### src/rtl/aes_pkg.sv
// Shared AES byte-serial definitions.
//   AES_BLOCK_BYTES : bytes per 128-bit state
//   aes_byte_t      : one state byte
//   bank_state_t    : occupancy of one 16-byte buffer bank
//   shift_rows_src  : for output position k (row k%4, col k/4) returns the input
//                     position that lands there under (Inv)ShiftRows.
package aes_pkg;

  localparam int AES_BLOCK_BYTES = 16;

  typedef logic [7:0] aes_byte_t;

  typedef enum logic [1:0] {
    BANK_EMPTY   = 2'd0,
    BANK_FILLING = 2'd1,
    BANK_FULL    = 2'd2
  } bank_state_t;

  // Column arithmetic is 2-bit, so the mod-4 wrap falls out of the width.
  function automatic logic [3:0] shift_rows_src(logic [3:0] k, logic inverse);
    logic [1:0] row;
    logic [1:0] col;
    logic [1:0] src_col;
    row = k[1:0];
    col = k[3:2];
    if (inverse) begin
      src_col = col - row;
    end else begin
      src_col = col + row;
    end
    return {src_col, row};
  endfunction

endpackage

### src/rtl/shift_rows_bank.sv
// One 16x8 block buffer with its occupancy state.
//   clk, rst (async, active-high), flush (sync clear of the state flag)
//   wr_en/wr_addr/wr_data : byte write in state order; addr 15 completes the block
//   rd_done               : last byte of the stored block was accepted downstream
//   rd_idx/rd_data        : read in output order; the row-shift map is applied here
//   state                 : EMPTY / FILLING / FULL
module shift_rows_bank
  import aes_pkg::*;
#(
  parameter bit INVERSE = 1'b1
) (
  input  logic        clk,
  input  logic        rst,
  input  logic        flush,
  input  logic        wr_en,
  input  logic [3:0]  wr_addr,
  input  aes_byte_t   wr_data,
  input  logic        rd_done,
  input  logic [3:0]  rd_idx,
  output aes_byte_t   rd_data,
  output bank_state_t state
);

  aes_byte_t   mem [AES_BLOCK_BYTES];
  bank_state_t state_nxt;
  logic        wr_ok;

  // A FULL bank is never overwritten; the top relies on this to keep the
  // reader's block intact without a bypass path.
  assign wr_ok = wr_en & (state != BANK_FULL);

  // Storage: contents are don't-care while EMPTY, so no reset is needed.
  always_ff @(posedge clk) begin
    if (wr_ok) begin
      mem[wr_addr] <= wr_data;
    end
  end

  assign rd_data = mem[shift_rows_src(rd_idx, INVERSE)];

  // Occupancy state register.
  always_ff @(posedge clk or posedge rst) begin
    if (rst) begin
      state <= BANK_EMPTY;
    end else begin
      state <= state_nxt;
    end
  end

  // Occupancy next-state: fill, hold while full, free after the last read.
  always_comb begin
    state_nxt = state;
    case (state)
      BANK_EMPTY: begin
        if (wr_ok) begin
          state_nxt = (wr_addr == 4'd15) ? BANK_FULL : BANK_FILLING;
        end else begin
          state_nxt = BANK_EMPTY;
        end
      end
      BANK_FILLING: begin
        if (wr_ok && (wr_addr == 4'd15)) begin
          state_nxt = BANK_FULL;
        end else begin
          state_nxt = BANK_FILLING;
        end
      end
      BANK_FULL: begin
        if (rd_done) begin
          state_nxt = BANK_EMPTY;
        end else begin
          state_nxt = BANK_FULL;
        end
      end
      default: state_nxt = BANK_EMPTY;
    endcase
    if (flush) begin
      state_nxt = BANK_EMPTY;
    end else begin
      state_nxt = state_nxt;
    end
  end

endmodule

### src/rtl/inv_shift_rows_serial.sv
// Byte-serial AES (Inv)ShiftRows with a ping-pong pair of 16-byte banks.
// Bytes enter in column-major state order and leave in row-shifted order.
//   clk        : system clock, rising edge
//   rst        : asynchronous active-high reset
//   flush      : synchronous clear of both banks, pointers and counters
//   in_valid/in_ready/in_data    : input byte stream (ready while write bank not FULL)
//   out_valid/out_ready/out_data : output byte stream (valid while read bank FULL)
//   out_last   : marks the 16th byte of each output block
// INVERSE=1 gives InvShiftRows, INVERSE=0 the forward map (self-test pairing).
module inv_shift_rows_serial
  import aes_pkg::*;
#(
  parameter bit INVERSE = 1'b1
) (
  input  logic       clk,
  input  logic       rst,
  input  logic       flush,
  input  logic       in_valid,
  output logic       in_ready,
  input  logic [7:0] in_data,
  output logic       out_valid,
  input  logic       out_ready,
  output logic [7:0] out_data,
  output logic       out_last
);

  logic        wr_bank;
  logic        rd_bank;
  logic [3:0]  wr_cnt;
  logic [3:0]  rd_cnt;
  bank_state_t bank_state   [2];
  aes_byte_t   bank_rd_data [2];
  logic        in_fire;
  logic        out_fire;

  assign in_ready  = (bank_state[wr_bank] != BANK_FULL);
  assign out_valid = (bank_state[rd_bank] == BANK_FULL);
  assign out_last  = out_valid & (rd_cnt == 4'd15);
  // Gate data so stale bank contents never appear on an idle bus.
  assign out_data  = out_valid ? bank_rd_data[rd_bank] : 8'h00;

  // flush wins over both handshakes in the same cycle.
  assign in_fire  = in_valid & in_ready & ~flush;
  assign out_fire = out_valid & out_ready & ~flush;

  for (genvar b = 0; b < 2; b++) begin : g_bank
    shift_rows_bank #(
      .INVERSE (INVERSE)
    ) u_bank (
      .clk     (clk),
      .rst     (rst),
      .flush   (flush),
      .wr_en   (in_fire & (wr_bank == 1'(b))),
      .wr_addr (wr_cnt),
      .wr_data (in_data),
      .rd_done (out_fire & (rd_bank == 1'(b)) & (rd_cnt == 4'd15)),
      .rd_idx  (rd_cnt),
      .rd_data (bank_rd_data[b]),
      .state   (bank_state[b])
    );
  end

  // Write pointer: advance per accepted byte, switch bank after the 16th.
  always_ff @(posedge clk or posedge rst) begin
    if (rst) begin
      wr_bank <= 1'b0;
      wr_cnt  <= 4'd0;
    end else if (flush) begin
      wr_bank <= 1'b0;
      wr_cnt  <= 4'd0;
    end else if (in_fire) begin
      wr_cnt <= wr_cnt + 4'd1;
      if (wr_cnt == 4'd15) begin
        wr_bank <= ~wr_bank;
      end
    end
  end

  // Read pointer: advance per accepted output byte, switch bank after the 16th.
  always_ff @(posedge clk or posedge rst) begin
    if (rst) begin
      rd_bank <= 1'b0;
      rd_cnt  <= 4'd0;
    end else if (flush) begin
      rd_bank <= 1'b0;
      rd_cnt  <= 4'd0;
    end else if (out_fire) begin
      rd_cnt <= rd_cnt + 4'd1;
      if (rd_cnt == 4'd15) begin
        rd_bank <= ~rd_bank;
      end
    end
  end

endmodule

### config.mk
export PLATFORM = ihp-sg13g2
export DESIGN_NAME = inv_shift_rows_serial
export DESIGN_NICKNAME = d
export VERILOG_FILES = /design/src/rtl/aes_pkg.sv /design/src/rtl/shift_rows_bank.sv /design/src/rtl/inv_shift_rows_serial.sv
export SDC_FILE = /design/constraint.sdc
export NUM_CORES = 1
export LEC_CHECK = 0
export ABC_AREA = 1
export BUFFER_PORTS_ARGS = -buffer_cell sg13g2_buf_2
export CORE_MARGIN = 22
export CORE_UTILIZATION = 45
export DETAILED_ROUTE_END_ITERATION = 8
export PLACE_DENSITY_LB_ADDON = 0.3
export SYNTH_ARGS = -nofsm -noshare
export SYNTH_HDL_FRONTEND = slang
export SYNTH_HIERARCHICAL = 1
export SYNTH_SLANG_ARGS = --single-unit
export TNS_END_PERCENT = 100
### constraint.sdc
create_clock -name clk -period 3.4 [get_ports clk]
set_input_delay 0.68 -clock clk [delete_from_list [all_inputs] [get_ports clk]]
set_output_delay 0.68 -clock clk [all_outputs]
set_load 0.01 [all_outputs]
### Yosys cells after proc, flatten, opt, wreduce, memory -nomap -nowiden

Memories as Yosys holds them, arrays and structs flattened.
Cells that the tools add are included.

* memory bits (writable): 256
* memories: 2
* latch bits: 0
* ROM bits: 0
* bits of input ports: 13
* word-level logic and storage cells: 86
* register bits: 14
* output and inout bits: 11

* divide/modulo/power cells: 0
* add/sub/neg operators: 3
* multiplexer cells: 35
* shift-type cells: 0
* bitwise gates (word level): 18
* $mul: 0
* order comparisons: 2
* equal/unequal tests: 10
* reduce and logical (&&, ||, !) cells: 10

Memories
* g_bank[0].u_bank.mem: depth 16, bits a word 8, read ports 1, clocked after Yosys merged registers in 0, write ports 1, line shift_rows_bank.sv:24 `aes_byte_t mem [AES_BLOCK_BYTES];`
* g_bank[1].u_bank.mem: depth 16, bits a word 8, read ports 1, clocked after Yosys merged registers in 0, write ports 1, line shift_rows_bank.sv:24

Operator list (number)
* 8-bit 2-to-1 mux: 4
* 2-bit 2-to-1 mux: 15
* 4-bit 2-to-1 mux: 4
* 1-bit bitwise AND: 13
* 2-bit one-hot mux with 3 select lines: 2
* 1-bit 2-to-1 mux: 10
* 4-bit by 1-bit adder with 4-bit output, second input constant: 2
* 4-bit == test, second input constant: 2
* 2-bit nonzero test: 4
* 2-bit == test, second input constant: 3
* 2-bit != test, second input constant: 3
* 2-bit by 1-bit == test with 1-bit output, second input constant: 2
* 2-bit >= comparator, second input constant: 2
* 2-bit zero test: 2
* 1-bit inverter with 2-bit output: 2
* 2-bit AND reduction: 2
* 1-bit inverter: 3
* 1-bit logical AND: 2
* 2-bit subtractor: 1

### Longest topological paths before layout

Gate-level depths: netlist of run 1.

* depth after elaboration: 13
* mapped depth: 13
* mapped depth without buffers: 12

### Hierarchy

The synthesis of run 1 kept the hierarchy.

By module, submodules not included
* shift_rows_bank (g_bank[1].u_bank): cells each 811, times used 1, area each 12229.1 sq um, sequential area each 6368.5 sq um
* shift_rows_bank (g_bank[0].u_bank): cells each 803, times used 1, area each 12107.5 sq um, sequential area each 6368.5 sq um
* inv_shift_rows_serial: cells each 116, times used 1, area each 1360.8 sq um, sequential area each 489.9 sq um

### Worst setup path after synthesis of run 1

Ideal clock, no wire load.

* path type: input -> register
* start: in flush
* end: mem g_bank[0].u_bank/mem[15][0] (netlist bit)
* arrival: 1579 ps
* slack: 1692 ps
* setup time: 128 ps
* required time: 3272 ps
* stages: 11
* path buffers: 3
* cells stage by stage: buf_4 -> nor2_1 -> nor2b_1 -> inv_1 -> a21oi_1 -> nand2_2 -> nor2_2 -> nand2_1 -> buf_4 -> buf_8 -> o21ai_1

* word-level cells in the longest chain between the ends: 6

Ends and longest elaborated chain
* from (decl): line inv_shift_rows_serial.sv:17 `input logic flush,`
* 1-bit inverter: line inv_shift_rows_serial.sv:43 `assign in_fire = in_valid & in_ready & ~flush;`
* 1-bit bitwise AND: line inv_shift_rows_serial.sv:43
* 1-bit bitwise AND: line inv_shift_rows_serial.sv:53 `.wr_en (in_fire & (wr_bank == 1'(b))),`
* 1-bit bitwise AND: line shift_rows_bank.sv:30 `assign wr_ok = wr_en & (state != BANK_FULL);`
* 1-bit 2-to-1 mux: line shift_rows_bank.sv:34 `if (wr_ok) begin`
* 1-bit 2-to-1 mux (not written as such): line shift_rows_bank.sv:35 `mem[wr_addr] <= wr_data;`
* to (decl): line shift_rows_bank.sv:24

No other way between the ends.

==> flow_metrics.tcl, run 1 <==
set metrics [dict create \
    syn_inst 1730 \
    cts_tree "done" \
    path_class "flop to output port" \
    status "complete, no violations" \
    fp.dieH_um 283.0 \
    nets 2139 \
    routabilityCongestion 0.4628 \
    die_area_um2 80070 \
    arrival_ps 2200 \
    crit_fanout 8 \
    insertion_delay_ps 310 \
    drive_above_1_share 0.07555 \
    yosysWarnings 5 \
    synth_seq_cells 270 \
    finalClockSkew_ps 16.02 \
    drt_iter0_markers 689 \
    initial_utilization 0.4523 \
    cap_violations 0 \
    cts.path.max_buffers 3 \
    critical_path.top_delay_family "buffers and inverters" \
    worst_slew_pin_slew_ps 404.3 \
    drt_wl_total_um 49870 \
    period_share 0.8462 \
    setup_slack_ps 522.9 \
    num-fill-cells 3276 \
    hold_viol 0 \
    vias 11970 \
    finalSetupTns_ps 0 \
    fin_crit_ps 2877 \
    p_per_area_nw_per_um2 263.2 \
    cts-resized-gates 0 \
    cp-end-kind "output port" \
    timing.critical_path.slowest_stage_cell "dfrbpq_1" \
    grt_max_degree 9 \
    synth_area_per_cell_um2 14.85 \
    drv_fanout 0 \
    first_pass_iters 4 \
    gr-usage-all-layers 0.08129 \
    ios 24 \
    mappedNetlistArea_um2 25700 \
    ys_seq_area_frac 0.5147 \
    grt_remaining_overflow 0 \
    vdd_drop_max_v 0.007632 \
    cts_buffers 43 \
    critPathMaxStageDelay_ps 260 \
    cp.buffers_inverters 5 \
    crit_path_cell_trace "buf_1 -> buf_1 -> buf_1 -> buf_1 -> nor2_1 -> nand3b_1 -> a21oi_1 -> nor2_1 -> nor2_1 -> nand2_1 -> a21oi_1 -> buf_2" \
    final-seq-area_um2 13230 \
    diodes 0 \
    wl_per_cell_um 23.40 \
    clk_pin_slew_worst_paths_ps 30 \
    taps 0 \
    multi_input_area_um2 10130 \
    portBuffers 23 \
    rsz0062_at_grt "no" \
    vias_per_cell 5.615 \
    yosysUniqueCellTypes 31 \
    area.growth.synth_to_final_pct 15.45 \
    std_cell_rows 63 \
    hold_path.class "flop to flop" \
    cts_hold_buf 0 \
    numClockSinks 270 \
    core-area_um2 56810 \
    ant_nets 0 \
    required_ps 2720 \
    finalSetupViolations 0 \
    dieWidth_um 283.0 \
    hpwl_um 38700 \
    synth_ff_type "dfrbpq_1" \
    slew_violations 0 \
    grt_pass1_wl_um 78060 \
    slew_headroom 0.8387 \
    max_freq_mhz 347.6 \
    leakage_nw 1828 \
    clockRootBuffer "buf_8" \
    grt_pass1_vias 11920 \
    cts_setup_buffers 0 \
    place_ws_ps 876.2 \
    cts_max_level 3 \
    drc 0 \
    crit_top_cell "buf_1" \
    antenna_found_initial 0 \
    cp-start-kind "flop" \
]
[worst min-delay path, delay by kind of cell (launching register included)]
family          cells  cell delay, ps
compound gates      1              40
flops               1             170
simple gates        1              40
[worst paths after layout]
kind / cells after the start / startpoint / slack [ps] / to
max reg2reg: 12 / g_bank[1].u_bank/state[1]$_DFF_PP0_ / 1440 / g_bank[0].u_bank/mem[0][1]$_DFFE_PP_
max: 12 / rd_cnt[1]$_DFFE_PP0P_ / 520 / out_data[6]
min in group asynchronous: 2 / rst / 630 / g_bank[1].u_bank/state[1]$_DFF_PP0_
min reg2reg: 2 / g_bank[0].u_bank/mem[1][1]$_DFFE_PP_ / 290 / g_bank[0].u_bank/mem[1][1]$_DFFE_PP_
min: 2 / g_bank[0].u_bank/mem[1][1]$_DFFE_PP_ / 290 / g_bank[0].u_bank/mem[1][1]$_DFFE_PP_
max in group asynchronous: 3 / rst / 2420 / wr_cnt[0]$_DFFE_PP0P_
[Yosys cell counts (all sizes together), types with 10 or more instances]
library cell / count / share of area
nor2: 87 / 0.026
nor2b: 24 / 0.0090
nand3: 151 / 0.053
a21oi: 51 / 0.018
nand3b: 10 / 0.0049
buf: 92 / 0.049
nand2: 486 / 0.15
inv: 166 / 0.037
dfrbpq: 270 / 0.51
nand2b: 91 / 0.033
nor3: 20 / 0.0073
o21ai: 262 / 0.092
[power breakdown]
group          switching [mW]  internal (mW)
clock network           0.965           1.90
registers              0.0587           4.54
logic                   0.229          0.121
total                    1.25           6.55
[cell families after synthesis]
logic type      synth area share
compound gates            0.1109
simple gates              0.2806
other cells            0.0005649
xor+xnor                0.002824
flops                     0.5147
buf+inv                  0.09038
[cell type report]
class                           instances  share of cell area
Clock buffer                           49             0.06831
Clock inverter                          1           0.0002446
Inverter                              166             0.03168
Multi-Input combinational cell       1192              0.3416
Sequential cell                       270              0.4458
Tie cell                              256             0.06263
Timing Repair Buffer                  197             0.04972
[sequential cells by signal (all words and copies together) (netlist names)]
name,cells
wr_bank,1
g_bank.u_bank/mem,256
rd_cnt,4
g_bank.u_bank/state,4
rd_bank,1
wr_cnt,4
[per-layer routing]
| layer | global-route usage | vias up | routed length, um |
|---|---|---|---|
| Metal1 | - | 6269 | - |
| Metal2 | 0.2087 | 5407 | 27110 |
| Metal4 | 0.0002680 | 3 | 1838 |
| Metal3 | 0.1250 | 287 | 20890 |
| Metal5 | 0 | - | 31 |
[cells in the final DEF, fill, tap and decap left out]
| cell type | n |
|---|---|
| a21oi_1 | 49 |
| buf_1 | 172 |
| inv_8 | 1 |
| tiehi | 256 |
| nor2b_1 | 20 |
| nor3_1 | 19 |
| nand3b_1 | 10 |
| dfrbpq_1 | 270 |
| nand3_1 | 151 |
| buf_2 | 25 |
| buf_16 | 40 |
| nand2_1 | 428 |
| and2_1 | 2 |
| nor2_1 | 76 |
| xor2_1 | 1 |
| nor2b_2 | 4 |
| buf_8 | 9 |
| o21ai_1 | 262 |
| a21oi_2 | 2 |
| or2_1 | 2 |
| nor2_2 | 11 |
| nand2b_1 | 89 |
| inv_2 | 5 |
| nand2b_2 | 2 |
| nand2_2 | 58 |
| nor3_2 | 1 |
| nand4_1 | 1 |
| xnor2_1 | 4 |
| inv_1 | 158 |
| inv_4 | 3 |
[stage by stage]
step | instances | hold WS [ps] | util | power (mW) | area [um2]
floorplan | 1984 | 264.7 | - | 4.863 | 27540
global placement | 2081 | 274.6 | 0.4864 | 4.960 | 27630
detailed placement | 2081 | 280.1 | 0.4864 | 4.972 | 27630
CTS | 2131 | 289.0 | 0.5222 | 7.825 | 29670
global route | 2131 | 297.9 | 0.5222 | 8.003 | 29670
finish | 2131 | 285.9 | 0.5222 | 7.808 | 29670
Power figures use the tool's default switching activity.
==> run 2: changes to the inputs <==
clock period = 2.8 ns   (was 3.4 ns; I/O delays follow)
==> run 2 against run 1 <==
Register-to-register slack lost 540 ps. Non-clock buffer count grew 1. Largest power group unchanged. Sequential share of layout area is essentially flat. Largest cell class unchanged. Combinational power grew 22%. Clock power grew 22%. Utilization is essentially flat. Sequential power grew 22%. Clock skew shrank 10 ps. Global-route usage grew 0.14 points. Die area is the same.
==> flow_metrics.tcl, run 2 (same netlist as run 1, synthesis figures left out) <==
set metrics [dict create \
    placed_area_um2 27650 \
    mostFrequentLayoutCells "nand2_1, dfrbpq_1, o21ai_1" \
    cts_hold_buf 0 \
    final_area_um2 29690 \
    cap_violations 0 \
    core-area_um2 56810 \
    vdd_drop_max_v 0.007429 \
    diodes 0 \
    r2r_cells 12 \
    area.growth.synth_to_final_pct 15.54 \
    numClockSinks 270 \
    ios 24 \
    finalSetupTns_ps 0 \
    vias_per_cell 5.635 \
    regMostFlops "g_bank.u_bank/mem" \
    vias 12010 \
    leakage_nw 1819 \
    finalSetupViolations 0 \
    wl_metal4_um 1965 \
    routabilityCongestion 0.4802 \
    final_common_cell "nand2_1" \
    worst_slew_pin_slew_ps 413.1 \
    cts_max_level 3 \
    clk_pin_slew_worst_paths_ps 30 \
    cts_buffers 43 \
    slew_violations 0 \
    grt_max_degree 9 \
    drive_above_1_share 0.07833 \
    grt_pass1_wl_um 78650 \
    portBuffers 23 \
    holdPathStages 2 \
    status "complete, no violations" \
    cp-end-kind "output port" \
    drt_wl_total_um 50850 \
    path_class "flop to output port" \
    initial_utilization 0.4523 \
    slew_headroom 0.8352 \
    arrival_ps 2010 \
    dieWidth_um 283.0 \
    taps 0 \
    hold_path.class "flop to flop" \
    cp-start-kind "flop" \
    clockRootBuffer "buf_8" \
    std_cell_rows 63 \
    wl_metal2_um 27220 \
    gr-usage-all-layers 0.08271 \
    required_ps 2240 \
    drv_fanout 0 \
    largest_reg_flops 256 \
    antenna_found_initial 0 \
    rsz0062_at_grt "no" \
    grt_pass1_vias 11930 \
    drt_iter0_markers 599 \
    die_area_um2 80070 \
    hold_viol 0 \
    finalClockSkew_ps 5.851 \
    wl_per_cell_um 23.85 \
    p_per_area_nw_per_um2 320.4 \
    first_pass_iters 4 \
    nets 2140 \
    hpwl_um 39590 \
    fp.dieH_um 283.0 \
    insertion_delay_ps 310 \
    cts.path.max_buffers 3 \
    wl_metal3_um 21660 \
    grt_remaining_overflow 0 \
    fin_crit_ps 2565 \
    cts_tree "done" \
    max_freq_mhz 389.8 \
    ant_nets 0 \
    period_share 0.9162 \
    drc 0 \
    crit_fanout 8 \
]
==> run 2: cell count changes in the layout (fill, tap and decap cells not counted) <==
cell,change
buf_1,-5
buf_4,+1
buf_2,+5
==> run 2: final cells by class <==
| cell class | instances | area, um2 |
|---|---|---|
| Fill cell | 3296 | 27120 |
| Sequential cell | 270 | 13230 |
| Clock inverter | 1 | 7.258 |
| Tie cell | 256 | 1858 |
| Inverter | 166 | 939.9 |
| Timing Repair Buffer | 198 | 1499 |
| Multi-Input combinational cell | 1192 | 10130 |
| Clock buffer | 49 | 2027 |
==> run 2: path summary, 6_finish.rpt <==
check                                                 startpoint                                    end  slack [ps]
min in group asynchronous                                    rst    g_bank[0].u_bank/state[0]$_DFF_PP0_         480
max in group asynchronous                                    rst                  rd_cnt[0]$_DFFE_PP0P_        1940
setup reg to reg             g_bank[1].u_bank/state[1]$_DFF_PP0_   g_bank[0].u_bank/mem[0][3]$_DFFE_PP_         900
hold / removal             g_bank[1].u_bank/mem[13][3]$_DFFE_PP_  g_bank[1].u_bank/mem[13][3]$_DFFE_PP_         290
setup / recovery                           rd_cnt[2]$_DFFE_PP0P_                            out_data[6]         230
hold reg to reg            g_bank[1].u_bank/mem[13][3]$_DFFE_PP_  g_bank[1].u_bank/mem[13][3]$_DFFE_PP_         290
==> run 2: layer usage <==
layer	share of wire	global-route usage
Metal2	0.54	0.2092
Metal3	0.43	0.1289
Metal4	0.039	0.001233
Metal5	0	0
==> run 2: stage by stage <==
stage | utilization | power [mW] | std cells | worst slack, ps | hold WS (ps)
2_1_floorplan | - | 5.905 | 1984 | 1212 | 264.7
3_3_place_gp | 0.4868 | 6.040 | 2082 | 446.8 | 276.0
3_5_place_dp | 0.4868 | 6.049 | 2082 | 459.2 | 278.2
4_1_cts | 0.5226 | 9.534 | 2132 | 113.2 | 287.2
5_1_grt | 0.5226 | 9.745 | 2132 | 29.55 | 290.5
6_report | 0.5226 | 9.513 | 2132 | 234.6 | 285.7
==> run 2: timing repair <==
action	in CTS	in global routing
setup buffers	0	0
gates resized for setup	0	2
hold endpoints to repair	0	0
setup endpoints to repair	0	2
==> run 2: worst max-delay path: stages (launching register included) <==
cell and delay [ps]:
dfrbpq_1 260, inv_1 170, nand2_2 160, xor2_1 390, nand3_1 230, nand2_1 120, nand2_1 70, a21oi_1 150
buf_2 130
==> run 2: power by group <==
group	switching [mW]	internal, mW	total [mW]
clock network	1.19	2.30	3.50
registers	0.0789	5.51	5.59
logic	0.279	0.147	0.427
total	1.55	7.96	9.51
==> run 3: changes to the inputs <==
REMOVE_ABC_BUFFERS = 1   (was not set)
==> run 3 against run 2 <==
Global-route usage hardly changed. Non-clock buffer count stayed put. Cell count stayed put. Sequential share of layout area hardly changed.
==> flow_metrics.tcl, run 3 (same netlist as run 1, synthesis figures left out) <==
set metrics [dict create \
    grt_remaining_overflow 0 \
    drv_fanout 0 \
    p_sw_frac 0.1615 \
    slew_headroom 0.8379 \
    drt_iter0_markers 663 \
    clockRootBuffer "buf_8" \
    period_share 0.9224 \
    cap_violations 0 \
    critical_path.top_delay_family "buffers and inverters" \
    grt_pass1_wl_um 78930 \
    cp-end-kind "output port" \
    slew_violations 0 \
    cts_tree "done" \
    place_ws_ps 577.7 \
    gr-usage-all-layers 0.08259 \
    rsz0062_at_grt "no" \
    whs_ps 285.6 \
    cts_buffers 43 \
    largest_reg_flops 256 \
    critPathMaxStageDelay_ps 270 \
    initial_utilization 0.4523 \
    crit_fanout 8 \
    numClockSinks 270 \
    hold_viol 0 \
    placed_area_um2 27640 \
    grt_max_degree 9 \
    internal_power_mw 7.959 \
    finalSetupViolations 0 \
    nets 2140 \
    vias_per_cell 5.625 \
    p_per_area_nw_per_um2 319.9 \
    leakage_nw 1815 \
    insertion_delay_ps 310 \
    cp.buffers_inverters 4 \
    cp-start-kind "flop" \
    power_mw 9.494 \
    required_ps 2240 \
    crit_path_cell_trace "buf_1 -> buf_1 -> buf_1 -> nor2b_1 -> nand2_1 -> nand3_1 -> nand3_1 -> nand2_1 -> nand2_1 -> a21oi_1 -> buf_2" \
    core-area_um2 56810 \
    diodes 0 \
    cts-resized-gates 0 \
    drt_wl_total_um 50390 \
    cts_max_level 3 \
    antenna_found_initial 0 \
    cts.path.max_buffers 3 \
    worst_slew_pin_slew_ps 406.4 \
    grt_pass1_vias 11950 \
    path_class "flop to output port" \
    vdd_drop_max_v 0.01230 \
    status "complete, no violations" \
    seqPwrFrac 0.588 \
    cts_hold_buf 0 \
    final_common_cell "nand2_1" \
    first_pass_iters 4 \
    regMostFlops "g_bank.u_bank/mem" \
    max_freq_mhz 387.2 \
    portBuffers 23 \
    area.growth.synth_to_final_pct 15.47 \
    final_area_um2 29670 \
    setup_slack_ps 217.2 \
    arrival_ps 2020 \
    finalClockSkew_ps 6.254 \
    std_cell_rows 63 \
    timing.critical_path.slowest_stage_cell "dfrbpq_1" \
    taps 0 \
    hold_path.class "flop to flop" \
    routabilityCongestion 0.4743 \
    power.switching_mw 1.533 \
    clk_pin_slew_worst_paths_ps 30 \
    fin_crit_ps 2583 \
    die_area_um2 80070 \
    wl_per_cell_um 23.64 \
    p_comb_frac 0.044 \
    ant_nets 0 \
    drc 0 \
    fin_cells 2132 \
    hpwl_um 39080 \
    dieWidth_um 283.0 \
    drive_above_1_share 0.07505 \
    p_clk_frac 0.368 \
    place_inst 2082 \
    vias 11990 \
    mostFrequentLayoutCells "nand2_1, dfrbpq_1, o21ai_1" \
    ios 24 \
    fp.dieH_um 283.0 \
    cts_setup_buffers 0 \
]
==> run 3: path summary, 6_finish.rpt <==
kind / startpoint / to / slack (ps) / depth (start not counted)
max reg2reg: g_bank[1].u_bank/state[1]$_DFF_PP0_ / g_bank[0].u_bank/mem[12][3]$_DFFE_PP_ / 1020 / 12
max in group asynchronous: rst / rd_cnt[1]$_DFFE_PP0P_ / 1980 / 3
max: rd_cnt[2]$_DFFE_PP0P_ / out_data[0] / 220 / 11
min reg2reg: g_bank[0].u_bank/mem[15][0]$_DFFE_PP_ / g_bank[0].u_bank/mem[15][0]$_DFFE_PP_ / 290 / 2
min: g_bank[0].u_bank/mem[15][0]$_DFFE_PP_ / g_bank[0].u_bank/mem[15][0]$_DFFE_PP_ / 290 / 2
min in group asynchronous: rst / g_bank[1].u_bank/state[1]$_DFF_PP0_ / 490 / 2
==> run 3: area by class of cell <==
type | instances | area, um2
clock buffers | 49 | 2027
clock inverters | 1 | 7.258
fillers | 3327 | 27140
inverters | 166 | 939.9
multi-input cells | 1192 | 10130
flip-flops and latches | 270 | 13230
tie cells | 256 | 1858
repair buffers | 198 | 1481
==> run 3: per-stage QoR <==
| stage | utilization | setup TNS, ps |
|---|---|---|
| final | 0.5223 | 0 |
| after global placement | 0.4865 | 0 |
| after CTS | 0.5223 | 0 |
| after detailed placement | 0.4865 | 0 |
| after global routing | 0.5223 | 0 |
| after floorplan | - | -4423 |
==> run 3: worst reg2reg max path: stages, from the launching register on <==
cell and delay (ps):
dfrbpq_1 210, nor2b_1 100, a21oi_2 100, nand2_2 140, nor2b_1 80, inv_1 50
a21oi_1 150, nand2_2 100, nor2_2 130, nand2_2 130, buf_1 160, buf_1 170
o21ai_1 120
==> run 3: layer usage <==
layer	track usage	routed length [um]	vias up
Metal5	0	0	-
Metal1	-	-	6262
Metal3	0.1271	21550	331
Metal2	0.2105	26370	5399
Metal4	0.001661	2476	0
==> run 3: power groups by stage <==
stage	Sequential, mW	Clock [mW]	Combinational (mW)
global route	5.59	3.67	0.478
floorplan	5.60	0	0.286
global placement	5.62	0	0.401
detailed placement	5.62	0	0.410
finish	5.58	3.50	0.416
CTS	5.58	3.53	0.414
